### src/rtl/reaction_session_controller.sv
// Multi-round reaction-time session sequencer: pseudo-random foreperiod, stimulus,
// ms-resolution reaction measurement, false-start handling, best/average statistics.
module reaction_session_controller #(
   parameter int unsigned CLKS_PER_MS      = 50,
   parameter int unsigned MIN_DELAY_MS     = 1000,
   parameter int unsigned DELAY_RANGE_LOG2 = 12,
   parameter int unsigned ROUNDS_LOG2      = 2,
   parameter int unsigned MAX_MS           = 9999,
   parameter logic [15:0] LFSR_SEED        = 16'hACE1
) (
   input  logic                   clk,
   input  logic                   rst,
   input  logic                   btn_start,
   input  logic                   btn_user,
   output logic                   led_react,
   output logic                   busy,
   output logic                   false_start,
   output logic                   result_valid,
   output logic [13:0]            result_ms,
   output logic [13:0]            best_ms,
   output logic [13:0]            avg_ms,
   output logic [ROUNDS_LOG2-1:0] round_idx,
   output logic                   session_done
);

   localparam int unsigned PW = (CLKS_PER_MS > 2) ? $clog2(CLKS_PER_MS) : 1;
   localparam int unsigned DW = $clog2(MIN_DELAY_MS + (1 << DELAY_RANGE_LOG2) + 1);
   localparam int unsigned SW = 14 + ROUNDS_LOG2;
   localparam logic [15:0] RAND_MASK = 16'((32'd1 << DELAY_RANGE_LOG2) - 32'd1);
   localparam logic [PW-1:0] PRESC_TC = PW'(CLKS_PER_MS - 1);
   localparam logic [13:0] MAX_CNT = 14'(MAX_MS);

   typedef enum logic [2:0] {
      S_IDLE,
      S_ARM,
      S_WAIT,
      S_REACT,
      S_RECORD,
      S_RESULT,
      S_FOUL,
      S_DONE
   } state_t;

   state_t                 state_q, state_d;
   logic [15:0]            lfsr_q, lfsr_d;
   logic [PW-1:0]          presc_q, presc_d;
   logic [DW-1:0]          delay_q, delay_d;
   logic [13:0]            ms_cnt_q, ms_cnt_d;
   logic [13:0]            result_q, result_d;
   logic                   rvalid_q, rvalid_d;
   logic                   foul_q, foul_d;
   logic [13:0]            best_q, best_d;
   logic [13:0]            avg_q, avg_d;
   logic [SW-1:0]          sum_q, sum_d;
   logic [ROUNDS_LOG2-1:0] round_q, round_d;
   logic                   tick;

   // Galois LFSR, free-running in every state so the foreperiod depends on start timing
   always_comb begin
      lfsr_d = lfsr_q >> 1;
      if (lfsr_q[0]) lfsr_d = (lfsr_q >> 1) ^ 16'hB400;
   end

   assign tick = (presc_q == PRESC_TC);

   always_ff @(posedge clk) begin
      if (rst) begin
         state_q  <= S_IDLE;
         lfsr_q   <= LFSR_SEED;
         presc_q  <= '0;
         delay_q  <= '0;
         ms_cnt_q <= '0;
         result_q <= '0;
         rvalid_q <= 1'b0;
         foul_q   <= 1'b0;
         best_q   <= MAX_CNT;
         avg_q    <= '0;
         sum_q    <= '0;
         round_q  <= '0;
      end else begin
         state_q  <= state_d;
         lfsr_q   <= lfsr_d;
         presc_q  <= presc_d;
         delay_q  <= delay_d;
         ms_cnt_q <= ms_cnt_d;
         result_q <= result_d;
         rvalid_q <= rvalid_d;
         foul_q   <= foul_d;
         best_q   <= best_d;
         avg_q    <= avg_d;
         sum_q    <= sum_d;
         round_q  <= round_d;
      end
   end

   always_comb begin
      state_d  = state_q;
      presc_d  = '0;
      delay_d  = delay_q;
      ms_cnt_d = ms_cnt_q;
      result_d = result_q;
      rvalid_d = 1'b0;
      foul_d   = 1'b0;
      best_d   = best_q;
      avg_d    = avg_q;
      sum_d    = sum_q;
      round_d  = round_q;

      unique case (state_q)
         S_IDLE: begin
            if (btn_start) state_d = S_ARM;
         end
         S_ARM: begin
            delay_d  = DW'(MIN_DELAY_MS) + DW'(lfsr_q & RAND_MASK);
            ms_cnt_d = '0;
            state_d  = S_WAIT;
         end
         S_WAIT: begin
            if (btn_user) begin
               state_d = S_FOUL;
               foul_d  = 1'b1;
            end else if (tick) begin
               // a zero-length foreperiod also fires on the first tick
               if (delay_q <= DW'(1)) begin
                  delay_d  = '0;
                  ms_cnt_d = '0;
                  state_d  = S_REACT;
               end else begin
                  delay_d = delay_q - DW'(1);
               end
            end else begin
               presc_d = presc_q + PW'(1);
            end
         end
         S_REACT: begin
            if (btn_user) begin
               state_d = S_RECORD;
            end else if (tick) begin
               if (ms_cnt_q >= MAX_CNT - 14'd1) begin
                  ms_cnt_d = MAX_CNT;
                  state_d  = S_RECORD;
               end else begin
                  ms_cnt_d = ms_cnt_q + 14'd1;
               end
            end else begin
               presc_d = presc_q + PW'(1);
            end
         end
         S_RECORD: begin
            result_d = ms_cnt_q;
            rvalid_d = 1'b1;
            sum_d    = sum_q + SW'(ms_cnt_q);
            if (ms_cnt_q < best_q) best_d = ms_cnt_q;
            round_d  = round_q + 1'b1;
            if (round_q == '1) begin
               avg_d   = 14'(sum_d >> ROUNDS_LOG2);
               state_d = S_DONE;
            end else begin
               state_d = S_RESULT;
            end
         end
         S_RESULT: begin
            if (btn_start) state_d = S_ARM;
         end
         S_FOUL: begin
            if (btn_start) state_d = S_ARM;
         end
         S_DONE: begin
            if (btn_start) begin
               sum_d   = '0;
               best_d  = MAX_CNT;
               round_d = '0;
               avg_d   = '0;
               state_d = S_ARM;
            end
         end
         default: state_d = S_IDLE;
      endcase
   end

   assign led_react    = (state_q == S_REACT);
   assign busy         = (state_q == S_ARM) || (state_q == S_WAIT) ||
                         (state_q == S_REACT) || (state_q == S_RECORD);
   assign session_done = (state_q == S_DONE);
   assign false_start  = foul_q;
   assign result_valid = rvalid_q;
   assign result_ms    = result_q;
   assign best_ms      = best_q;
   assign avg_ms       = avg_q;
   assign round_idx    = round_q;

endmodule

### config.mk
export PLATFORM = ihp-sg13g2
export DESIGN_NAME = reaction_session_controller
export DESIGN_NICKNAME = d
export VERILOG_FILES = /design/src/rtl/reaction_session_controller.sv
export SDC_FILE = /design/constraint.sdc
export NUM_CORES = 1
export LEC_CHECK = 0
export ABC_AREA = 1
export CELL_PAD_IN_SITES_DETAIL_PLACEMENT = 1
export CELL_PAD_IN_SITES_GLOBAL_PLACEMENT = 1
export CORE_MARGIN = 25
export CORE_UTILIZATION = 35
export DETAILED_ROUTE_END_ITERATION = 6
export DONT_BUFFER_PORTS = 1
export GPL_TIMING_DRIVEN = 0
export PLACE_DENSITY_LB_ADDON = 0.1
export SLEW_MARGIN = 25
export SYNTH_ARGS = -nofsm -noshare
export SYNTH_HDL_FRONTEND = slang
export SYNTH_SLANG_ARGS = --single-unit
### constraint.sdc
create_clock -name clk -period 2 [get_ports clk]
set_input_delay 0.1 -clock clk [delete_from_list [all_inputs] [get_ports clk]]
set_output_delay 0.1 -clock clk [all_outputs]
set_load 0.005 [all_outputs]
==> results.cfg, run 1 <==
[run_status]
outcome = finished with violations
violations = fanout limit

[sta]
worst_pin_slew_ns = 0.2933
fin_worst_skew_ns = 0.01755
final-max-slew-violation-count = 0
hold_viol = 0
setup_viol = 0
drv_fanout = 1
finalSetupTns_ns = 0
slew_headroom_pct = 88.30
period_share_pct = 97.99
rsz0062_at_grt = true
period_needed_ns = 1.960
max_freq_mhz = 510.3

[setup_path]
cp-endpoint = sum_q[6]
reg2reg_depth = 22
cp_slowest_stage_delay_ns = 0.20
crit_type = flop to flop
r2r-start = ms_cnt_q[0]
crit_path_frequent_cell = buf_1
crit_start = ms_cnt_q[0]
cp-end-kind = flop
critPathSlowestCell = dfrbpq_2
worst-path-max-fanout = 5
arrival_ns = 2.21
cp.buffers_inverters = 11
path_cells = buf_16 > nand2_2 > o21ai_1 > nand2_2 > nand2_2 > nand2_2 > nand2_2 > nand2_2 > nand2_2 > buf_1 > buf_1 > buf_1 > buf_1 > buf_1 > buf_1 > buf_1 > buf_1 > buf_1 > buf_1 > a21oi_1 > nand3b_1 > a21oi_1
r2r_end = sum_q[6]
crit_cells = 22
required_ns = 2.25
cp_top_family = buffers and inverters
r2r_slack_ns = 0.04
start_kind = flop

[die]
die-area_um2 = 52560
fp.dieW_um = 229.3
die_y_um = 229.3
initial_core_util_pct = 35.46
num_tap_cells = 0
core_area_um2 = 31720
rows = 47
num_io_pins = 53

[synth]
synth_commonest_cells = dfrbpq_1 (114), nand2_1 (110), a21oi_1 (105), inv_1 (88), o21ai_1 (85)
synthFlopType = dfrbpq_1
synth.top_cell.area_share_pct = 49.65
yosysMostFrequentCell = dfrbpq_1
synth-seq-area-share_pct = 49.65
netlist_area_um2 = 11250
synth_seq_cells = 114
avgSynthCellArea_um2 = 14.55
synth_warnings = 1
synth_area_leaders = dfrbpq_1 (50%), a21oi_1 (8.5%), nand2_1 (7.1%)
yosysTopAreaCell = dfrbpq_1
synth.distinct_cells = 31
synthCells = 773

[global_route]
grt_pass1_vias = 6053
grt_pass1_wl_mm = 44.93
grt_remaining_overflow = 0
antenna_found_initial = 0
grt_max_degree = 17
grt_usage_pct = 7.757

[detailed_routing]
wirelength_mm = 30.32
vias_per_cell = 5.685
drc = 0
wl_per_cell_um = 29.47
drt_iter0_markers = 289
dr_total_vias = 5850
ant_nets = 0
drtPass1Iterations = 4

[clock_tree]
cts_sinks = 114
htreeDepth = 5
numCtsBuffers = 49
cts_buffer_depth = 3
cts-root-buf = buf_8
clkLatencyLatePin_ns = 0.38
clkTransAtPathRegs_ns = 0.03
cts_tree = built

[layout]
antenna_cells = 0
final_nets = 1021
drive_above_1_share_pct = 13.12
utilization_pct = 45.54
area_growth_pct = 28.46
stdcell_count = 1029

[pwr]
ir_drop_mv = 7.876
cellPowerDensity_nw_per_um2 = 628.1
p_leak_uw = 1.067

[flow_run]
max_cap_violations = 0

[placement]
port_buffers = 0
dp_cells = 919
place_congestion = 0.5019
hpwl_mm = 23.56

[min_path]
hold_class = input pin to flop
timing repair:
action                                  4_1_cts  5_1_grt
endpoints found under the hold margin         6        0
hold buffers                                  3        0
gates cloned                                  0        0
gates resized for setup                      19       27
setup buffers                                 6       39
endpoints found under the setup margin       67       51
pin swaps                                     5       18
worst min-delay path: stages:
cell,delay [ns]
or2_1,0.11
nand3_1,0.09
nor3_1,0.05
nor2_1,0.06
kinds of logic after synthesis:
family | share of synthesized area, %
AND/OR/NAND/NOR | 23.04
AO/OA/AOI/OAI | 18.06
other | 0.06453
buffers and inverters | 8.663
flip-flops | 49.65
XOR/XNOR | 0.5162
flip-flops by register name, indices dropped and copies added (netlist names), 3 cells and up:
| signal | flops |
|---|---|
| lfsr_q | 16 |
| sum_q | 16 |
| avg_ms | 14 |
| best_ms | 14 |
| ms_cnt_q | 14 |
| result_ms | 14 |
| delay_q | 13 |
| presc_q | 6 |
| state_q | 3 |
where the power goes:
| group | switching, uW | total, uW | internal (uW) |
|---|---|---|---|
| Combinational | 1240 | 1930 | 681 |
| Sequential | 204 | 3790 | 3590 |
| Clock | 967 | 3360 | 2390 |
layout make-up:
class,count,area [um2]
fillers,2264,17270
flip-flops and latches,114,5587
multi-input cells,528,4745
clock buffers,49,1504
tie cells,114,827.4
repair buffers,80,702.2
inverters,93,528.0
plain buffers,37,479.0
clock inverters,14,76.20
cells in the final DEF, fill, tap and decap left out, drive strengths merged, types with 9 or more instances in the layout:
master	synthesis	final
buf	37	163
nand2	127	127
tiehi	1	114
dfrbpq	114	114
a21oi	108	108
inv	93	107
o21ai	85	85
nor2	71	71
nand3	45	45
nor3	20	20
nand2b	17	17
nor2b	12	12
a22oi	10	10
a221oi	9	9
per-layer routing:
| metal | track usage [%] | wire length, um | share of wire (%) | vias up |
|---|---|---|---|---|
| Metal1 | - | - | - | 3059 |
| Metal2 | 19.19 | 16420 | 54 | 2701 |
| Metal3 | 12.35 | 13320 | 44 | 90 |
| Metal4 | 0.2192 | 590 | 1.9 | 0 |
| Metal5 | 0 | 0 | 0 | - |
per-stage QoR:
step / setup slack [ns] / hold slack, ns / instance area, um2 / power (uW)
after floorplan: 0.3291 / 0.2156 / 12070 / 4901
after global placement: -0.1359 / 0.2405 / 12070 / 5383
after detailed placement: -0.4072 / 0.2476 / 12310 / 5547
after CTS: 0.005229 / 0.04303 / 14050 / 8999
after global routing: -0.1560 / 0.1244 / 14450 / 9511
final: 0.04019 / 0.1074 / 14450 / 9075
how the worst min path moves through the flow:
stage	startpoint	end	slack, ns	cells after the start
finish	btn_start	state_q[0]	0.11	4
global route	btn_start	state_q[2]	0.12	4
CTS	btn_start	state_q[1]	0.04	3
detailed placement	btn_user	false_start	0.25	2
global placement	btn_user	false_start	0.24	2
floorplan	btn_user	false_start	0.22	2
No activity file was read; power rests on OpenSTA's default activity.
==> run 2: changes to the inputs <==
--- a/config.mk
+++ b/config.mk
@@ -5,7 +5,6 @@
 export SDC_FILE = /design/constraint.sdc
 export NUM_CORES = 1
 export LEC_CHECK = 0
-export ABC_AREA = 1
 export CELL_PAD_IN_SITES_DETAIL_PLACEMENT = 1
 export CELL_PAD_IN_SITES_GLOBAL_PLACEMENT = 1
 export CORE_MARGIN = 25
==> results.cfg, run 2 <==
[sta]
fin_worst_skew_ns = 0.008684
setup_ws_ns = 0.09916
worst_pin_slew_ns = 0.3279
slew_headroom_pct = 86.92
rsz0062_at_grt = true
hold_ws_ns = 0.04255
period_share_pct = 95.04
period_needed_ns = 1.901
drv_fanout = 1
setup_viol = 0
finalSetupTns_ns = 0
hold_viol = 0
final-max-slew-violation-count = 0
max_freq_mhz = 526.1

[synth]
synthFlopType = dfrbpq_1
yosysTopAreaCell = dfrbpq_1
synth_area_leaders = dfrbpq_1 (46%), o21ai_1 (5.9%), nor2_1 (5.8%)
synth.distinct_cells = 39
avgSynthCellArea_um2 = 14.73
synth.top_cell.area_share_pct = 45.58
synth_seq_cells = 114
synth_warnings = 1
synth_commonest_cells = dfrbpq_1 (114), nor2_1 (98), nand2_1 (88), o21ai_1 (80), a21oi_1 (70)
netlist_area_um2 = 12250
synthCells = 832
yosysMostFrequentCell = dfrbpq_1
synth-seq-area-share_pct = 45.58

[detailed_routing]
drc = 0
wl_metal3_mm = 13.16
drtPass1Iterations = 4
vias_per_cell = 5.906
drt-metal2-wl_mm = 17.29
wl_per_cell_um = 29.58
drt_iter0_markers = 328
wirelength_mm = 31.57
wl_metal4_mm = 1.070
dr_total_vias = 6302
ant_nets = 0

[die]
num_tap_cells = 0
die-area_um2 = 56220
rows = 49
num_io_pins = 53
die_y_um = 237.1
fp.dieW_um = 237.1
initial_core_util_pct = 35.52
core_area_um2 = 34500

[pwr]
cellPowerDensity_nw_per_um2 = 520.2
ir_drop_mv = 22.86
p_leak_uw = 1.189

[setup_path]
required_ns = 2.23
crit_type = flop to flop
cp_top_family = simple AND/OR/NAND/NOR gates
start_kind = flop
arrival_ns = 2.13
r2r_slack_ns = 0.1
cp-end-kind = flop
r2r-start = ms_cnt_q[0]
path_cells = buf_16 > buf_4 > and2_2 > buf_8 > nand3_1 > and4_1 > buf_2 > nor4_2 > buf_2 > nor4_1 > nor4_2 > and4_1 > nor3_2 > a21oi_1
critPathSlowestCell = nor4_2
cp_slowest_stage_delay_ns = 0.25
r2r_end = avg_ms[11]
worst-path-max-fanout = 8
reg2reg_depth = 14
cp.buffers_inverters = 5

[clock_tree]
numCtsBuffers = 49
cts_sinks = 114
htreeDepth = 5
cts_buffer_depth = 3
cts-root-buf = buf_8
cts_tree = built
clkLatencyLatePin_ns = 0.37
clkTransAtPathRegs_ns = 0.03

[run_status]
outcome = finished with violations
violations = fanout limit

[global_route]
grt_remaining_overflow = 0
grt_max_degree = 17
antenna_found_initial = 0
grt_pass1_vias = 6600
grt_usage_pct = 7.596
grt_pass1_wl_mm = 47.64

[min_path]
hold_path.startpoint = btn_user
min_to = presc_q[4]
worst_hold_path.num_cells = 3
hold_class = input pin to flop

[layout]
nFillCells = 2437
largest_registers = lfsr_q (16), sum_q (16)
area_growth_pct = 24.58
final_nets = 1059
final_common_cell = tiehi
drive_above_1_share_pct = 11.25
antenna_cells = 0
layout_common_cells = tiehi (114), dfrbpq_1 (113), nor2_1 (97)

[placement]
place_congestion = 0.4521
hpwl_mm = 24.22
port_buffers = 0
dp_slack_ns = -0.2761

[flow_run]
max_cap_violations = 0
[run 2: stage by stage]
stage | cell area (um2) | utilization, % | cells | power [uW]
CTS | 15050 | 43.62 | 1058 | 7958
detailed placement | 13410 | 38.86 | 991 | 4566
global placement | 13070 | 37.90 | 945 | 4498
floorplan | 13070 | - | 945 | 4149
global route | 15260 | 44.25 | 1067 | 8278
finish | 15260 | 44.25 | 1067 | 7940
[run 2: worst register-to-register path: stages (launching register included)]
cell	delay, ns
dfrbpq_2	0.20
buf_16	0.07
buf_4	0.10
and2_2	0.11
buf_8	0.07
nand3_1	0.08
and4_1	0.10
buf_2	0.09
nor4_2	0.13
buf_2	0.13
nor4_1	0.08
nor4_2	0.25
and4_1	0.22
nor3_2	0.05
a21oi_1	0.07
[run 2: timing repair]
item,in CTS,in global routing
cloned,0,0
pin swaps,2,17
endpoints found under the setup margin,20,51
endpoints found under the hold margin,2,1
resized for setup,8,34
setup buffers,3,8
hold buffers,1,1
[run 2: worst max-delay path by stage]
stage,start,end,slack (ns),depth (start not counted)
after floorplan,ms_cnt_q[0],sum_q[13],0.30,12
after global placement,ms_cnt_q[0],best_ms[8],0.02,12
after detailed placement,ms_cnt_q[1],best_ms[0],-0.28,14
after CTS,state_q[1],session_done,0.005,8
after global routing,ms_cnt_q[6],sum_q[12],-0.01,11
final,ms_cnt_q[0],avg_ms[11],0.1,14
[run 2: kinds of logic after synthesis]
logic type	Yosys count	share of synthesized area (%)
flops	114	45.58
xor+xnor	40	4.739
compound gates	201	16.30
buf+inv	103	6.738
simple gates	371	26.29
other cells	1	0.05924
mux	2	0.2962
[run 2: final cells by class]
cell class	count	area [um2]	area share (%)
multi-input cells	614	5906	38.69
flip-flops and latches	114	5587	36.60
clock buffers	49	1504	9.854
tie cells	114	827.4	5.420
plain buffers	68	649.6	4.255
repair buffers	59	520.7	3.411
inverters	35	194.1	1.272
clock inverters	14	76.20	0.4992
[run 2: report_power, final]
part	internal, uW	switching (uW)	total [uW]
clock network	2390	969	3360
registers	3260	86.2	3350
logic	400	835	1240
[run 2: layer usage]
metal	part of all wire, %	global-route usage (%)	up-vias
Metal1	-	-	3286
Metal2	55	19.84	2890
Metal3	42	11.45	121
Metal4	3.4	0	5
Metal5	0.14	0	-
==> run 3: changes to the inputs <==
--- a/config.mk
+++ b/config.mk
@@ -8,7 +8,8 @@
 export CELL_PAD_IN_SITES_DETAIL_PLACEMENT = 1
 export CELL_PAD_IN_SITES_GLOBAL_PLACEMENT = 1
 export CORE_MARGIN = 25
-export CORE_UTILIZATION = 35
+export CORE_UTILIZATION = 30
+export CTS_CLUSTER_DIAMETER = 60
 export DETAILED_ROUTE_END_ITERATION = 6
 export DONT_BUFFER_PORTS = 1
 export GPL_TIMING_DRIVEN = 0
==> results.cfg, run 3 (synthesis results as in run 2) <==
[pwr]
cellPowerDensity_nw_per_um2 = 517.3
pwr-share-comb_pct = 15.7
p_int_uw = 6054
p_seq_share_pct = 41.9
p_leak_uw = 1.549
ir_drop_mv = 5.515
switching_power_uw = 1929
sw_frac_of_total_pct = 24.16
power_frac_clock_pct = 42.3

[sta]
setup_ws_ns = 0.1231
final-max-slew-violation-count = 0
hold_viol = 0
max_freq_mhz = 532.8
slew_headroom_pct = 86.39
drv_fanout = 1
period_share_pct = 93.85
setup_viol = 0
period_needed_ns = 1.877
worst_pin_slew_ns = 0.3413
fin_worst_skew_ns = 0.02069

[layout]
antenna_cells = 0
final_common_cell = tiehi
layout_common_cells = tiehi (114), dfrbpq_1 (112), buf_1 (98)
final_nets = 1072
largest_registers = lfsr_q (16), sum_q (16)
area_growth_pct = 25.99
nFillCells = 2894
drive_above_1_share_pct = 12.04
stdcell_count = 1080
fin_area_um2 = 15440

[setup_path]
crit_type = flop to flop
start_kind = flop
cp.buffers_inverters = 4
worst-path-max-fanout = 8
r2r-start = ms_cnt_q[4]
arrival_ns = 2.12
cp_slowest_stage_delay_ns = 0.22
required_ns = 2.24
r2r_end = sum_q[12]
cp_top_family = simple AND/OR/NAND/NOR gates
r2r_slack_ns = 0.12
reg2reg_depth = 13
cp-endpoint = sum_q[12]
crit_start = ms_cnt_q[4]
cp-end-kind = flop
path_cells = buf_4 > buf_2 > a22oi_1 > nor4_2 > nor4_2 > nor2_2 > nor3_2 > buf_8 > a21oi_1 > o21ai_1 > buf_2 > a21o_1 > nand3_1
crit_cells = 13
critPathSlowestCell = nor4_2

[die]
num_io_pins = 53
num_tap_cells = 0
initial_core_util_pct = 30.34
core_area_um2 = 40390
die_y_um = 252.1
fp.dieW_um = 252.1
rows = 53
die-area_um2 = 63550

[detailed_routing]
drc = 0
drt_iter0_markers = 286
wirelength_mm = 32.79
drtPass1Iterations = 4
dr_total_vias = 6322
wl_per_cell_um = 30.36
vias_per_cell = 5.854
ant_nets = 0

[min_path]
hold_class = input pin to flop

[clock_tree]
numCtsBuffers = 49
cts_tree = built
clkTransAtPathRegs_ns = 0.03
cts_sinks = 114
cts-root-buf = buf_8
clkLatencyLatePin_ns = 0.38
cts_buffer_depth = 3
htreeDepth = 5

[placement]
dp_slack_ns = -0.3707
port_buffers = 0
place_congestion = 0.4502
hpwl_mm = 25.26
dp_cells = 991
place_area_um2 = 13410

[run_status]
violations = fanout limit
outcome = finished with violations

[global_route]
grt_pass1_vias = 6630
grt_usage_pct = 6.764
grt_remaining_overflow = 0
grt_max_degree = 17
grt_pass1_wl_mm = 49.16
antenna_found_initial = 0

[flow_run]
max_cap_violations = 0
==> run 3: power groups by stage <==
stage	registers, uW	clock network [uW]	logic [uW]
CTS	3350	3440	1220
global route	3360	3590	1400
finish	3350	3380	1260
floorplan	3340	0	810
detailed placement	3370	0	1200
global placement	3370	0	1140
==> run 3: per-layer routing <==
metal / track usage [%] / part of all wire (%) / wire length [um]
Metal5: 0 / 0 / 0
Metal4: 0 / 1.9 / 633
Metal3: 10.44 / 42 / 13700
Metal2: 17.31 / 56 / 18460
==> run 3: worst min-delay path by stage <==
stage	start	endpoint	slack, ns	cells past startpoint
global route	btn_user	presc_q[1]	0.03	3
floorplan	btn_user	false_start	0.19	1
CTS	btn_user	state_q[2]	0.02	5
detailed placement	lfsr_q[15]	lfsr_q[14]	0.25	1
global placement	lfsr_q[15]	lfsr_q[14]	0.25	1
finish	btn_user	presc_q[1]	0.03	3
==> run 3: what timing repair did <==
item	CTS	global route
endpoints found under the setup margin	25	55
resized for setup	16	38
pin swaps	8	24
hold endpoints to repair	3	0
hold buffers	1	0
setup buffers	3	24
==> run 3: worst min-delay path, delay by kind of cell <==
kind | cells | cell delay, ns
AO/OA/AOI/OAI | 1 | 0.05
buffers and inverters | 1 | 0.14
AND/OR/NAND/NOR | 1 | 0.08
==> run 3: cell type report <==
class	instances	area, um2	share of cell area (%)
Timing Repair Buffer	74	656.8	4.255
Inverter	35	194.1	1.258
Clock buffer	49	1504	9.744
Sequential cell	114	5588	36.20
Multi-Input combinational cell	614	5986	38.78
Buffer	66	604.2	3.914
Clock inverter	14	76.20	0.4937
Tie cell	114	827.4	5.360
==> run 3: per-stage QoR <==
step / total power, uW / hold slack [ns] / util [%] / TNS [ns]
4_1_cts: 8005 / 0.01694 / 37.33 / 0
6_report: 7985 / 0.03050 / 38.22 / 0
2_1_floorplan: 4149 / 0.1905 / - / 0
5_1_grt: 8348 / 0.02822 / 38.22 / -0.05952
3_3_place_gp: 4512 / 0.2521 / 32.37 / -0.4718
3_5_place_dp: 4574 / 0.2517 / 33.19 / -4.277
